`config.mk`:
```
export PLATFORM = asap7
export DESIGN_NAME = boot_sequencer
export DESIGN_NICKNAME = d
export VERILOG_FILES = /design/src/rtl/boot_sequencer_pkg.sv /design/src/rtl/boot_sequencer_wr_port.sv /design/src/rtl/boot_sequencer.sv
export SDC_FILE = /design/constraint.sdc
export NUM_CORES = 1
export LEC_CHECK = 0
export BUFFER_PORTS_ARGS = -buffer_cell BUFx2_ASAP7_75t_R
export CAP_MARGIN = 20
export CORE_ASPECT_RATIO = 0.7
export CORE_MARGIN = 2.5
export CORE_UTILIZATION = 40
export CORNER = TC
export CTS_BUF_LIST = BUFx16f_ASAP7_75t_R
export CTS_CLUSTER_DIAMETER = 8
export DETAILED_ROUTE_END_ITERATION = 6
export GPL_TIMING_DRIVEN = 0
export PLACE_DENSITY_LB_ADDON = 0.12
export SYNTH_ARGS = -nofsm -noshare
export SYNTH_HDL_FRONTEND = slang
export SYNTH_SLANG_ARGS = --single-unit
```
`constraint.sdc`:
```
# times in ps, capacitances in fF
create_clock -name clk -period 320 [get_ports clk]
set_clock_uncertainty 20 [all_clocks]
set_input_delay 64 -clock clk [delete_from_list [all_inputs] [get_ports clk]]
set_output_delay 64 -clock clk [all_outputs]
set_load 10 [all_outputs]
```
`src/rtl/boot_sequencer_pkg.sv`:
```
// Shared encodings for the boot sequencer: FSM state codes, header field positions
// and the counter width used by the write-port address generators.
package boot_sequencer_pkg;

   localparam int unsigned BOOT_CNT_W = 16;

   // Header word layout: instruction count in the upper half, data count in the lower.
   localparam int unsigned BOOT_HDR_ICNT_MSB = 31;
   localparam int unsigned BOOT_HDR_ICNT_LSB = 16;
   localparam int unsigned BOOT_HDR_DCNT_MSB = 15;
   localparam int unsigned BOOT_HDR_DCNT_LSB = 0;

   localparam logic [2:0] BOOT_IDLE   = 3'd0;
   localparam logic [2:0] BOOT_HDR    = 3'd1;
   localparam logic [2:0] BOOT_LOAD_D = 3'd2;
   localparam logic [2:0] BOOT_LOAD_I = 3'd3;
   localparam logic [2:0] BOOT_CHK    = 3'd4;
   localparam logic [2:0] BOOT_RUN    = 3'd5;
   localparam logic [2:0] BOOT_DONE   = 3'd6;
   localparam logic [2:0] BOOT_ERR    = 3'd7;

   // States in which the sequencer consumes stream words (and counts as busy).
   function automatic logic boot_takes_stream(input logic [2:0] st);
      return (st == BOOT_HDR) || (st == BOOT_LOAD_D) || (st == BOOT_LOAD_I) || (st == BOOT_CHK);
   endfunction

endpackage

```
`src/rtl/boot_sequencer_wr_port.sv`:
```
// Registered BRAM write-port generator: one word in, one single-cycle write pulse out
// on the next cycle at byte address word_index*4.
module boot_wr_port
   import boot_sequencer_pkg::*;
#(
   parameter int unsigned ADDR_W = 10,
   parameter int unsigned DATA_W = 32
) (
   input  logic              clk,
   input  logic              rst,
   input  logic              i_clr,
   input  logic              i_wr,
   input  logic [DATA_W-1:0] i_dat,
   output logic [ADDR_W-1:0] o_addr,
   output logic [DATA_W-1:0] o_dat,
   output logic              o_enb
);

   logic [BOOT_CNT_W-1:0] r_cnt;
   logic [ADDR_W-1:0]     r_addr;
   logic [DATA_W-1:0]     r_dat;
   logic                  r_enb;

   always_ff @(posedge clk) begin
      if (!rst) begin
         r_cnt  <= '0;
         r_addr <= '0;
         r_dat  <= '0;
         r_enb  <= 1'b0;
      end else begin
         r_enb <= i_wr;
         if (i_clr) begin
            r_cnt <= '0;
         end else if (i_wr) begin
            r_cnt  <= r_cnt + 1'b1;
            // Counts are bounded by the MAX params, so the truncation never bites.
            r_addr <= ADDR_W'({r_cnt, 2'b00});
            r_dat  <= i_dat;
         end
      end
   end

   assign o_addr = r_addr;
   assign o_dat  = r_dat;
   assign o_enb  = r_enb;

endmodule

```
`src/rtl/boot_sequencer.sv`:
```
// Boot sequencer: loads a header-described image from a word stream into data then
// instruction BRAM, then releases the CPU. Optional trailing checksum: BOOT_CHECKSUM_EN.
module boot_sequencer
   import boot_sequencer_pkg::*;
#(
   parameter int unsigned ADDR_W      = 10,
   parameter int unsigned DATA_W      = 32,
   parameter int unsigned D_WORDS_MAX = 256,
   parameter int unsigned I_WORDS_MAX = 256
) (
   input  logic              clk,
   input  logic              rst,
   input  logic              start,
   input  logic              s_valid,
   input  logic [DATA_W-1:0] s_data,
   output logic              s_ready,
   output logic [ADDR_W-1:0] d_w_addr,
   output logic [DATA_W-1:0] d_w_dat,
   output logic              d_w_enb,
   output logic [ADDR_W-1:0] i_w_addr,
   output logic [DATA_W-1:0] i_w_dat,
   output logic              i_w_enb,
   output logic              d_bram_init_done,
   output logic              pc_stall,
   output logic              i_r_enb,
   output logic              rd_enbl,
   output logic              busy,
   output logic              error
);

   localparam logic [BOOT_CNT_W:0] LP_D_MAX = 17'(D_WORDS_MAX);
   localparam logic [BOOT_CNT_W:0] LP_I_MAX = 17'(I_WORDS_MAX);
`ifdef BOOT_CHECKSUM_EN
   localparam logic [2:0] LP_END_ST = BOOT_CHK;
`else
   localparam logic [2:0] LP_END_ST = BOOT_RUN;
`endif

   logic [2:0]            r_state;
   logic [2:0]            w_state_nxt;
   logic [BOOT_CNT_W-1:0] r_left;
   logic [BOOT_CNT_W-1:0] w_left_nxt;
   logic [BOOT_CNT_W-1:0] r_i_cnt;
   logic [BOOT_CNT_W-1:0] w_i_cnt_nxt;
   logic [BOOT_CNT_W-1:0] w_hdr_d;
   logic [BOOT_CNT_W-1:0] w_hdr_i;
   logic                  w_acc;
   logic                  w_d_wr;
   logic                  w_i_wr;
   logic                  w_hdr_clr;
`ifdef BOOT_CHECKSUM_EN
   logic [DATA_W-1:0]     r_xor;
`endif

   assign w_acc     = s_valid & s_ready;
   assign w_hdr_d   = s_data[BOOT_HDR_DCNT_MSB:BOOT_HDR_DCNT_LSB];
   assign w_hdr_i   = s_data[BOOT_HDR_ICNT_MSB:BOOT_HDR_ICNT_LSB];
   assign w_hdr_clr = (r_state == BOOT_HDR);

   always_comb begin
      w_state_nxt = r_state;
      w_left_nxt  = r_left;
      w_i_cnt_nxt = r_i_cnt;
      w_d_wr      = 1'b0;
      w_i_wr      = 1'b0;
      case (r_state)
         BOOT_IDLE, BOOT_DONE: begin
            if (start) begin
               w_state_nxt = BOOT_HDR;
            end
         end
         BOOT_HDR: begin
            if (w_acc) begin
               w_i_cnt_nxt = w_hdr_i;
               if (({1'b0, w_hdr_d} > LP_D_MAX) || ({1'b0, w_hdr_i} > LP_I_MAX)) begin
                  w_state_nxt = BOOT_ERR;
               end else if (w_hdr_d != '0) begin
                  w_left_nxt  = w_hdr_d;
                  w_state_nxt = BOOT_LOAD_D;
               end else if (w_hdr_i != '0) begin
                  w_left_nxt  = w_hdr_i;
                  w_state_nxt = BOOT_LOAD_I;
               end else begin
                  w_state_nxt = LP_END_ST;
               end
            end
         end
         BOOT_LOAD_D: begin
            if (w_acc) begin
               w_d_wr = 1'b1;
               if (r_left == 16'd1) begin
                  if (r_i_cnt != '0) begin
                     w_left_nxt  = r_i_cnt;
                     w_state_nxt = BOOT_LOAD_I;
                  end else begin
                     w_state_nxt = LP_END_ST;
                  end
               end else begin
                  w_left_nxt = r_left - 1'b1;
               end
            end
         end
         BOOT_LOAD_I: begin
            if (w_acc) begin
               w_i_wr = 1'b1;
               if (r_left == 16'd1) begin
                  w_state_nxt = LP_END_ST;
               end else begin
                  w_left_nxt = r_left - 1'b1;
               end
            end
         end
`ifdef BOOT_CHECKSUM_EN
         BOOT_CHK: begin
            if (w_acc) begin
               w_state_nxt = (s_data == r_xor) ? BOOT_RUN : BOOT_ERR;
            end
         end
`endif
         BOOT_RUN: w_state_nxt = BOOT_DONE;
         BOOT_ERR: w_state_nxt = BOOT_ERR;
         default:  w_state_nxt = BOOT_IDLE;
      endcase
   end

   always_ff @(posedge clk) begin
      if (!rst) begin
         r_state <= BOOT_IDLE;
         r_left  <= '0;
         r_i_cnt <= '0;
      end else begin
         r_state <= w_state_nxt;
         r_left  <= w_left_nxt;
         r_i_cnt <= w_i_cnt_nxt;
      end
   end

`ifdef BOOT_CHECKSUM_EN
   // Running XOR restarts with the header word itself.
   always_ff @(posedge clk) begin
      if (!rst) begin
         r_xor <= '0;
      end else if (w_hdr_clr && w_acc) begin
         r_xor <= s_data;
      end else if (w_d_wr || w_i_wr) begin
         r_xor <= r_xor ^ s_data;
      end
   end
`endif

   boot_wr_port #(
      .ADDR_W (ADDR_W),
      .DATA_W (DATA_W)
   ) u_d_port (
      .clk    (clk),
      .rst    (rst),
      .i_clr  (w_hdr_clr),
      .i_wr   (w_d_wr),
      .i_dat  (s_data),
      .o_addr (d_w_addr),
      .o_dat  (d_w_dat),
      .o_enb  (d_w_enb)
   );

   boot_wr_port #(
      .ADDR_W (ADDR_W),
      .DATA_W (DATA_W)
   ) u_i_port (
      .clk    (clk),
      .rst    (rst),
      .i_clr  (w_hdr_clr),
      .i_wr   (w_i_wr),
      .i_dat  (s_data),
      .o_addr (i_w_addr),
      .o_dat  (i_w_dat),
      .o_enb  (i_w_enb)
   );

   // All control outputs decode the state register; the CPU sees init_done one
   // cycle (RUN) before the PC is released in DONE.
   assign s_ready          = boot_takes_stream(r_state);
   assign busy             = boot_takes_stream(r_state);
   assign d_bram_init_done = (r_state == BOOT_RUN) || (r_state == BOOT_DONE);
   assign pc_stall         = (r_state != BOOT_DONE);
   assign i_r_enb          = (r_state == BOOT_DONE);
   assign rd_enbl          = (r_state == BOOT_DONE);
   assign error            = (r_state == BOOT_ERR);

endmodule
```
# Word level (Yosys, flattened, before mapping)

Index checks and enable logic that the tools add are counted.

Register bits: 149
Bits in latches: 0
RAM bits: 0
Bits in read-only memories: 0
Bits of input ports: 36
Memories kept: 0

Add/sub/neg operators: 3
$mul: 0
Div/mod/pow operators: 0
Magnitude comparators: 2
Equality and inequality tests: 19
Shift-type cells: 0
Muxes and demuxes: 24
Bitwise operators: 3
Reduce and logical (&&, ||, !) cells: 17

Operators with widths:

| operator                | number |
|---|---|
| $mux W16                | 9 |
| $pmux W16 S3            | 1 |
| $reduce_bool A16 Y1     | 3 |
| $add A16 B1 Y16 const B | 2 |
| $gt A16 B9 Y1 const B   | 2 |
| $mux W3                 | 10 |
| $pmux W3 S6             | 1 |
| $eq A16 B1 Y1 const B   | 1 |
| $ne A2 B2 Y1 const B    | 8 |
| $sub A16 B1 Y16 const B | 1 |
| $eq A3 B3 Y1 const B    | 4 |
| $ne A3 B3 Y1 const B    | 3 |
| $reduce_and A8 Y1       | 1 |
| $eq A3 B2 Y1 const B    | 2 |
| $reduce_and A2 Y1       | 3 |
| $reduce_and A6 Y1       | 1 |
| $logic_or A1 B1 Y1      | 5 |
| $reduce_or A2 Y1        | 2 |
| $eq A3 B1 Y1 const B    | 1 |
| $logic_not A3 Y1        | 1 |
| $mux W1                 | 3 |
| $reduce_bool A3 Y1      | 1 |
| $not A1 Y1              | 2 |
| $and A1 B1 Y1           | 1 |

# Logic depth before layout (Yosys ltp)

Gate-level depths: netlist of run 1.

Depth in word-level cells: 8
Gate-level depth with buffers: 9

# By module

From an unflattened synthesis of run 1, not the netlist that was laid out.

Cells, all modules: 759
Area total of the unflattened synthesis: 94.843 um^2

Modules (own cells, without submodules):

| module         | times used | cells an instance | area an instance (um^2) | seq. area each (um^2) |
|---|---|---|---|---|
| boot_wr_port   | 2          | 226               | 28.956                  | 14.288 |
| boot_sequencer | 1          | 307               | 36.931                  | 10.206 |

# Worst setup path after synthesis of run 1

Ideal clock, no wire load.

Kind: register to register
From: reg r_left[4]
To: reg r_left[10]
Arrival time: 330.5 ps
Path slack: -50.6 ps
Cell stages (with the launch flop): 9
Path buffers: 2
Cell sequence: DFFHQNx1 BUFx6f AND4x2 AND4x2 AND4x1 AOI221x1 NAND2x2 BUFx6f OA211x2

Cells in the longest elaborated chain, start to end: 4

Ends and longest elaborated chain:

| element                                          | line                                        | text |
|---|---|---|
| from (decl)                                      | boot_sequencer.sv:41                        | `logic [BOOT_CNT_W-1:0] r_left;` |
| from (signal assigned)                           | boot_sequencer.sv:133                       | `r_left <= w_left_nxt;` |
| $sub A16 B1 Y16 or $eq A16 B1 Y1 (tied branches) | -                                           |  |
| $mux W16, on equally long branches               | boot_sequencer.sv:106, boot_sequencer.sv:91 |  |
| $mux W16, on equally long branches               | boot_sequencer.sv:104, boot_sequencer.sv:89 |  |
| $pmux W16 S3                                     | boot_sequencer.sv:66                        | `case (r_state)` |

Several ways; a longest one is shown, not always the timed one. The select of a mux whose other input is x is not followed.
A chain may end at the register's enable or synchronous reset.

# Final worst setup path of run 1

From: reg r_left[4]
To: reg r_left[1]

Cells in the longest elaborated chain, start to end: 4

Ends and longest elaborated chain:

| element           | line                                        | text |
|---|---|---|
| $eq A16 B1 Y1 (*) | boot_sequencer.sv:91, boot_sequencer.sv:106 |  |
| $mux W16          | boot_sequencer.sv:91                        | `if (r_left == 16'd1) begin` |
| $mux W16          | boot_sequencer.sv:89                        | `if (w_acc) begin` |
| $pmux W16 S3      | boot_sequencer.sv:66                        |  |

Mark *: on every way between the ends. The rest lies on a longest branch, timed or not. The select of a mux whose other input is x is not followed.

==> flow_summary.json, run 1 <==
{
  "status": "finished with violations",
  "violations": "negative setup slack",
  "first_pass_iters": 4,
  "ys_seq_area_frac": 0.419,
  "period_share": 1.05,
  "io_pins": 129,
  "clk_pin_slew_ps": 14,
  "grt-ovfl-total": 0,
  "cts_sinks": 133,
  "place_ws_ps": -87.0,
  "fp.dieW_um": 23.2,
  "cts-root-buf": "BUFx16f",
  "netlist_area_sq_um": 92.6,
  "min_path_type": "input port to flip-flop",
  "maxCapViolCount": 0,
  "dieHeight_um": 17.7,
  "holdBufCountCts": 0,
  "vias": 7740,
  "synth_area_per_cell_sq_um": 0.126,
  "port_buffers": 123,
  "hpwl_um": 2090,
  "rrSetupSlack_ps": -15,
  "core_sq_um": 225,
  "htreeDepth": 4,
  "start_util": 0.411,
  "final_common_cell": "BUFx2",
  "crit_chain": "AND4x2, AND4x2, AND4x1, AOI221x1, BUFx6f, NAND2x2, BUFx3, OA211x2",
  "grt_pass1_wl_um": 4030,
  "grt_max_degree": 17,
  "cp_top_family": "simple AND/OR/NAND/NOR gates",
  "critPathBufInv": 2,
  "wl_m3_um": 1130,
  "finalCriticalPeriod_ps": 335,
  "hold_viol": 0,
  "gp_congestion": 0.581,
  "worstPathMaxFanout": 5,
  "num_antenna_cells": 0,
  "wl_m4_um": 412,
  "startpoint": "r_left[4]$_SDFFE_PN0P_",
  "end_kind": "flip-flop",
  "syn_inst": 738,
  "slew_viol_final": 0,
  "placed_area_sq_um": 104,
  "hp-start": "s_data[7]",
  "first_iter_violations": 259,
  "r2r-start": "r_left[4]$_SDFFE_PN0P_",
  "avgRoutedWirePerCell_um": 2.71,
  "critPathArrivalTime_ps": 358,
  "ys_seq_elements": 133,
  "slew-limit-headroom": 0.751,
  "grt_use_total": 0.0790,
  "layout_common_cells": "BUFx2, DFFHQNx1, INVx1",
  "dieArea_sq_um": 411,
  "nFillCells": 1189,
  "cts_buffers": 17,
  "rsz0062_at_grt": "yes",
  "tns_ps": -223,
  "drt-m2-wl_um": 1140,
  "grt_pass1_vias": 6902,
  "viasPerCell": 7.56,
  "antenna_left": 0,
  "cts_tree": "done",
  "path_common_cell": "AND4x2",
  "required_ps": 343,
  "drive_above_1_share": 0.448,
  "nNetsFinal": 955,
  "crit_type": "flip-flop to flip-flop",
  "syn_to_final_growth_pct": 27.2,
  "ys_types": 33,
  "slowest_stage": "DFFHQNx1",
  "setup_ws_ps": -14.6,
  "worst_slew_pin_slew_ps": 79.5,
  "cts.path.max_buffers": 2,
  "clock_latency_ps": 61,
  "leakagePower_nw": 118,
  "finalSetupViolCount": 20,
  "maxClockFrequency_ghz": 2.99,
  "wl_um": 2770,
  "fin_area_sq_um": 118,
  "start_kind": "flip-flop",
  "ir_worst_vdd_v": 0.00889,
  "route.detailed.drc": 0,
  "max_stage_delay_ps": 59,
  "power.density_mw_per_mm2": 23600,
  "row_count": 46,
  "ys_warn_count": 1
}
-- area by class of cell --
cell class / instances / area [sq um] / share of cell area
sequential: 133 / 38.8 / 0.329
buffer: 57 / 5.12 / 0.0434
clock inverter: 13 / 1.98 / 0.0168
tie: 4 / 0.175 / 0.00148
clock buffer: 19 / 6.09 / 0.0517
timing repair buffer: 160 / 13.3 / 0.113
inverter: 136 / 6.07 / 0.0515
tap: 92 / 2.68 / 0.0228
multi-input combinational: 410 / 43.7 / 0.371
-- kinds of logic after synthesis --
family | synth area share
compound gates | 0.252
xor+xnor | 0.0277
buf+inv | 0.114
flops | 0.419
other cells | 0.000472
simple gates | 0.188
-- cell usage after synthesis, drive strengths merged --
master | instances | area (sq um)
XNOR2 | 16 | 2.57
OR2 | 10 | 0.875
NOR3 | 1 | 0.160
OA21 | 4 | 0.408
AO22 | 11 | 1.44
OA222 | 1 | 0.175
AOI221 | 1 | 0.204
OAI21 | 5 | 0.583
AND5 | 5 | 0.583
NAND2 | 68 | 6.01
INV | 136 | 5.95
DFFHQN | 133 | 38.8
OA211 | 113 | 13.2
AO222 | 3 | 0.525
AND2 | 8 | 0.700
NOR2 | 7 | 0.612
OR5 | 3 | 0.350
AOI21 | 7 | 0.816
BUF | 58 | 4.59
AND4 | 12 | 1.27
AO221 | 13 | 1.90
AND3 | 24 | 2.10
TIELO | 1 | 0.0437
AO32 | 2 | 0.233
AO21 | 44 | 3.85
NAND3 | 1 | 0.160
OR4 | 8 | 0.816
OR3 | 43 | 3.76
-- final timing paths --
path / endpoint / cells after the start
max reg2reg: r_left[1]$_SDFFE_PN0P_ / 8
max: r_left[1]$_SDFFE_PN0P_ / 8
min: u_d_port.o_dat[7]$_SDFFE_PN0P_ / 2
min reg2reg: u_d_port.r_cnt[6]$_SDFFE_PP0P_ / 2
-- power breakdown --
part           total, mW  internal, mW  switching (mW)  leakage [nW]
sequential         0.738         0.676          0.0615          29.4
clock              0.699         0.430           0.269          11.4
combinational       1.34         0.624           0.716          77.6
-- sequential cells by signal, indices dropped and copies added, names as in the netlist --
| name | cells |
|---|---|
| u_d_port.o_dat | 32 |
| u_i_port.o_dat | 32 |
| r_i_cnt | 16 |
| r_left | 16 |
| u_d_port.o_addr | 8 |
| u_d_port.r_cnt | 8 |
| u_i_port.o_addr | 8 |
| u_i_port.r_cnt | 8 |
| r_state | 3 |
| u_d_port.o_enb | 1 |
| u_i_port.o_enb | 1 |
-- worst reg2reg max path: stages (launching register included) --
cell and delay, ps:
DFFHQNx1 59, AND4x2 49, AND4x2 41, AND4x1 33, AOI221x1 20, BUFx6f 28, NAND2x2 22, BUFx3 24
OA211x2 25
-- routing by layer --
metal	part of all wire	track usage	up-vias
M1	-	-	2893
M2	0.41	0.191	4136
M3	0.41	0.137	621
M4	0.15	0.0391	90
M5	0.032	0.0210	0
M6	0	0	0
M7	0	0	-
-- repair_timing --
action	in CTS	in global routing
gates cloned	1	1
pin swaps	21	14
endpoints found under the setup margin	71	56
setup buffers	25	10
gates resized for setup	42	22
-- metrics by stage --
step | power, mW | util | cells | hold WS (ps)
2_1_floorplan | 1.73 | - | 741 | 45.8
3_3_place_gp | 1.91 | 0.464 | 956 | 48.4
3_5_place_dp | 1.92 | 0.464 | 956 | 49.2
4_1_cts | 2.72 | 0.516 | 1014 | 21.5
5_1_grt | 2.85 | 0.523 | 1024 | 20.0
6_report | 2.78 | 0.523 | 1024 | 23.2
(Power assumes the default switching activity.)
==> run 2, diff against run 1 <==
- RECOVER_POWER: unset -> 25
==> flow_summary.json, run 2 (synthesized netlist as in run 1, its figures left out) <==
{
  "row_count": 46,
  "cts_buffers": 17,
  "hold_viol": 0,
  "regArea_sq_um": 38.8,
  "vias": 7759,
  "port_buffers": 123,
  "cts-root-buf": "BUFx16f",
  "cts_sinks": 133,
  "syn_to_final_growth_pct": 27.1,
  "layout_common_cells": "BUFx2, DFFHQNx1, INVx1",
  "worstPathMaxFanout": 5,
  "multi_input_area_sq_um": 43.7,
  "grt_max_degree": 17,
  "fin_area_sq_um": 118,
  "worst_slew_pin_slew_ps": 79.7,
  "cts_tree": "done",
  "route.detailed.drc": 0,
  "holdBufCountCts": 0,
  "leakagePower_nw": 118,
  "required_ps": 344,
  "antenna_left": 0,
  "place_ws_ps": -87.0,
  "io_pins": 129,
  "gp_congestion": 0.581,
  "first_iter_violations": 249,
  "clock_latency_ps": 61,
  "finalCriticalPeriod_ps": 335,
  "min_path_type": "input port to flip-flop",
  "htreeDepth": 4,
  "critPathArrivalTime_ps": 358,
  "slew-limit-headroom": 0.751,
  "status": "finished with violations",
  "maxCapViolCount": 0,
  "period_share": 1.05,
  "setup_ws_ps": -14.6,
  "grt_use_total": 0.0790,
  "grt_pass1_vias": 6902,
  "num_antenna_cells": 0,
  "clk_pin_slew_ps": 14,
  "rsz0062_at_grt": "yes",
  "hpwl_um": 2090,
  "end_kind": "flip-flop",
  "avgRoutedWirePerCell_um": 2.71,
  "dieHeight_um": 17.7,
  "maxClockFrequency_ghz": 2.99,
  "grt_pass1_wl_um": 4030,
  "grt-ovfl-total": 0,
  "core_sq_um": 225,
  "start_kind": "flip-flop",
  "dieArea_sq_um": 411,
  "fin_util": 0.523,
  "viasPerCell": 7.58,
  "fp.dieW_um": 23.2,
  "start_util": 0.411,
  "slew_viol_final": 0,
  "violations": "negative setup slack",
  "ir_worst_vdd_v": 0.00889,
  "first_pass_iters": 4,
  "crit_type": "flip-flop to flip-flop",
  "final_cells": 1024,
  "final_common_cell": "BUFx2",
  "finalSetupViolCount": 22,
  "cts.path.max_buffers": 2,
  "nNetsFinal": 955,
  "place_inst": 956,
  "power.density_mw_per_mm2": 23600,
  "nFillCells": 1194,
  "drive_above_1_share": 0.447,
  "wl_um": 2770,
  "placed_area_sq_um": 104
}
==> run 2: power by group <==
part / switching, mW / total [mW] / internal, mW
sequential: 0.0614 / 0.738 / 0.676
clock: 0.269 / 0.699 / 0.430
combinational: 0.715 / 1.34 / 0.622
==> run 2: layout make-up <==
cell class / count / area share
clock buffer: 19 / 0.0517
multi-input combinational: 410 / 0.371
sequential: 133 / 0.329
inverter: 136 / 0.0511
tie: 4 / 0.00149
tap: 92 / 0.0228
clock inverter: 13 / 0.0168
timing repair buffer: 160 / 0.113
buffer: 57 / 0.0433
==> run 2: timing repair <==
| action | CTS | global route |
|---|---|---|
| gates cloned | 1 | 1 |
| endpoints found under the hold margin | 0 | 0 |
| setup buffers | 25 | 10 |
| pin swaps | 21 | 14 |
| endpoints found under the setup margin | 71 | 56 |
| resized for setup | 42 | 22 |
==> run 2: final timing paths <==
check	from	end	slack [ps]	cells past startpoint
setup reg to reg	r_left[4]$_SDFFE_PN0P_	r_left[1]$_SDFFE_PN0P_	-15	8
hold / removal	s_data[7]	u_d_port.o_dat[7]$_SDFFE_PN0P_	23	2
setup / recovery	r_left[4]$_SDFFE_PN0P_	r_left[1]$_SDFFE_PN0P_	-15	8
hold reg to reg	u_d_port.r_cnt[6]$_SDFFE_PP0P_	u_d_port.r_cnt[6]$_SDFFE_PP0P_	50	2
==> run 2: stage by stage <==
step                hold WS, ps  total power, mW  TNS [ps]
floorplan                  45.8             1.73      -701
global placement           48.4             1.91     -3072
detailed placement         49.2             1.92     -3031
CTS                        21.5             2.72      -305
global route               20.0             2.85      -369
finish                     23.1             2.77      -228
==> run 2: worst max-delay path: stages, from the launching register on <==
cell and delay, ps:
DFFHQNx1 59, AND4x2 49, AND4x2 40, AND4x1 33, AOI221x1 20, BUFx6f 28, NAND2x2 20, BUFx3 24
OA211x2 25
==> run 2: metal layers <==
metal	global-route usage	vias to the layer above	wire, um
M1	-	2893	-
M2	0.191	4152	1140
M3	0.137	624	1140
M4	0.0391	90	411
M5	0.0210	0	87
M6	0	0	0
M7	0	-	0
==> run 3, diff against run 2 <==
- BUFFER_PORTS_ARGS: -buffer_cell BUFx2_ASAP7_75t_R -> unset
- DONT_BUFFER_PORTS: unset -> 1
==> flow_summary.json, run 3 (synthesized netlist as in run 1, its figures left out) <==
{
  "layout_common_cells": "DFFHQNx1, INVx1, OA211x2",
  "route.detailed.drc": 0,
  "cts-root-buf": "BUFx16f",
  "nFillCells": 1153,
  "grt-ovfl-total": 0,
  "r2r_cells": 8,
  "power.density_mw_per_mm2": 24300,
  "clk_pin_slew_ps": 12,
  "hold_viol": 0,
  "syn_to_final_growth_pct": 18.5,
  "fp.dieW_um": 23.2,
  "multi_input_area_sq_um": 43.7,
  "min_path_type": "input port to flip-flop",
  "regArea_sq_um": 38.8,
  "nNetsFinal": 861,
  "end_kind": "flip-flop",
  "finalCriticalPeriod_ps": 343,
  "slowest_stage": "DFFHQNx1",
  "row_count": 46,
  "period_share": 1.07,
  "leakagePower_nw": 106,
  "grt_pass1_wl_um": 4020,
  "clock_latency_ps": 63,
  "maxCapViolCount": 0,
  "htreeDepth": 4,
  "viasPerCell": 8.05,
  "place_ws_ps": -93.6,
  "crit_type": "flip-flop to flip-flop",
  "drive_above_1_share": 0.386,
  "slew-limit-headroom": 0.650,
  "core_sq_um": 225,
  "grt_pass1_vias": 6441,
  "cp_top_family": "simple AND/OR/NAND/NOR gates",
  "critPathBufInv": 2,
  "fin_total_pwr_mw": 2.67,
  "first_iter_violations": 198,
  "gp_congestion": 0.594,
  "setup_ws_ps": -22.9,
  "cp.depth": 8,
  "antenna_left": 0,
  "dieHeight_um": 17.7,
  "wl_um": 2860,
  "dieArea_sq_um": 411,
  "max_stage_delay_ps": 63,
  "first_pass_iters": 4,
  "cts.path.max_buffers": 2,
  "final_common_cell": "DFFHQNx1",
  "start_util": 0.411,
  "port_buffers": 0,
  "crit_chain": "AND4x2, AND4x2, AND4x1, AOI221x1, BUFx6f, BUFx6f, AO21x1, OA211x2",
  "violations": "negative setup slack",
  "io_pins": 129,
  "required_ps": 353,
  "cts_tree": "done",
  "finalSetupViolCount": 22,
  "vias": 7479,
  "hpwl_um": 2090,
  "maxClockFrequency_ghz": 2.92,
  "worst_slew_pin_slew_ps": 112,
  "grt_max_degree": 17,
  "critPathArrivalTime_ps": 375,
  "num_antenna_cells": 0,
  "worstPathMaxFanout": 10,
  "whs_path_depth": 1,
  "cts_sinks": 133,
  "ir_worst_vdd_v": 0.00599,
  "grt_use_total": 0.0810,
  "avgRoutedWirePerCell_um": 3.08,
  "start_kind": "flip-flop",
  "slew_viol_final": 0,
  "cts_buffers": 17,
  "rsz0062_at_grt": "yes",
  "hold_ws_ps": 3.61,
  "status": "finished with violations"
}
-- run 3: cell types whose count changed in the layout (fill, tap and decap cells not counted), sizes merged --
cell / previous run / this run
BUF: 236 / 144
CKINVDC: 3 / 0
-- run 3: path summary, 6_finish.rpt --
kind / from / to / slack [ps]
max: r_left[6]$_SDFFE_PN0P_ / r_left[13]$_SDFFE_PN0P_ / -23
min: s_data[23] / u_d_port.o_dat[23]$_SDFFE_PN0P_ / 4
max reg2reg: r_left[6]$_SDFFE_PN0P_ / r_left[13]$_SDFFE_PN0P_ / -23
min reg2reg: u_i_port.r_cnt[1]$_SDFFE_PP0P_ / u_i_port.r_cnt[2]$_SDFFE_PP0P_ / 49
-- run 3: repair_timing --
item                                    4_1_cts  5_1_grt
gates cloned                                  1        0
endpoints found under the hold margin        41        1
setup buffers                                17       14
hold buffers                                 33        1
resized for setup                            32       14
pin swaps                                    18       17
endpoints found under the setup margin       70       35
-- run 3: through the flow --
stage	util	TNS, ps	instances	cell area [sq um]
CTS	0.479	-442	915	108
floorplan	-	-701	741	92.8
global route	0.487	-572	929	110
finish	0.487	-409	929	110
global placement	0.424	-3132	833	95.5
detailed placement	0.424	-3036	833	95.5
-- run 3: area by class of cell --
cell class,count,share of cell area
multi-input cells,410,0.398
flip-flops and latches,133,0.353
clock buffers,21,0.0614
inverters,136,0.0556
repair buffers,66,0.0505
plain buffers,57,0.0482
well taps,92,0.0244
clock inverters,10,0.00677
tie cells,4,0.00159
-- run 3: metal layers --
layer / up-vias / track usage / routed length (um)
M7: - / 0 / 0
M6: 0 / 0 / 0
M5: 2 / 0.0256 / 113
M4: 101 / 0.0453 / 456
M3: 618 / 0.137 / 1160
M2: 4054 / 0.191 / 1120
M1: 2704 / - / -
-- run 3: power by group --
group	total, mW	switching [mW]	internal (mW)
combinational	1.23	0.686	0.545
clock	0.698	0.240	0.458
sequential	0.741	0.0641	0.677
total	2.67	0.990	1.68
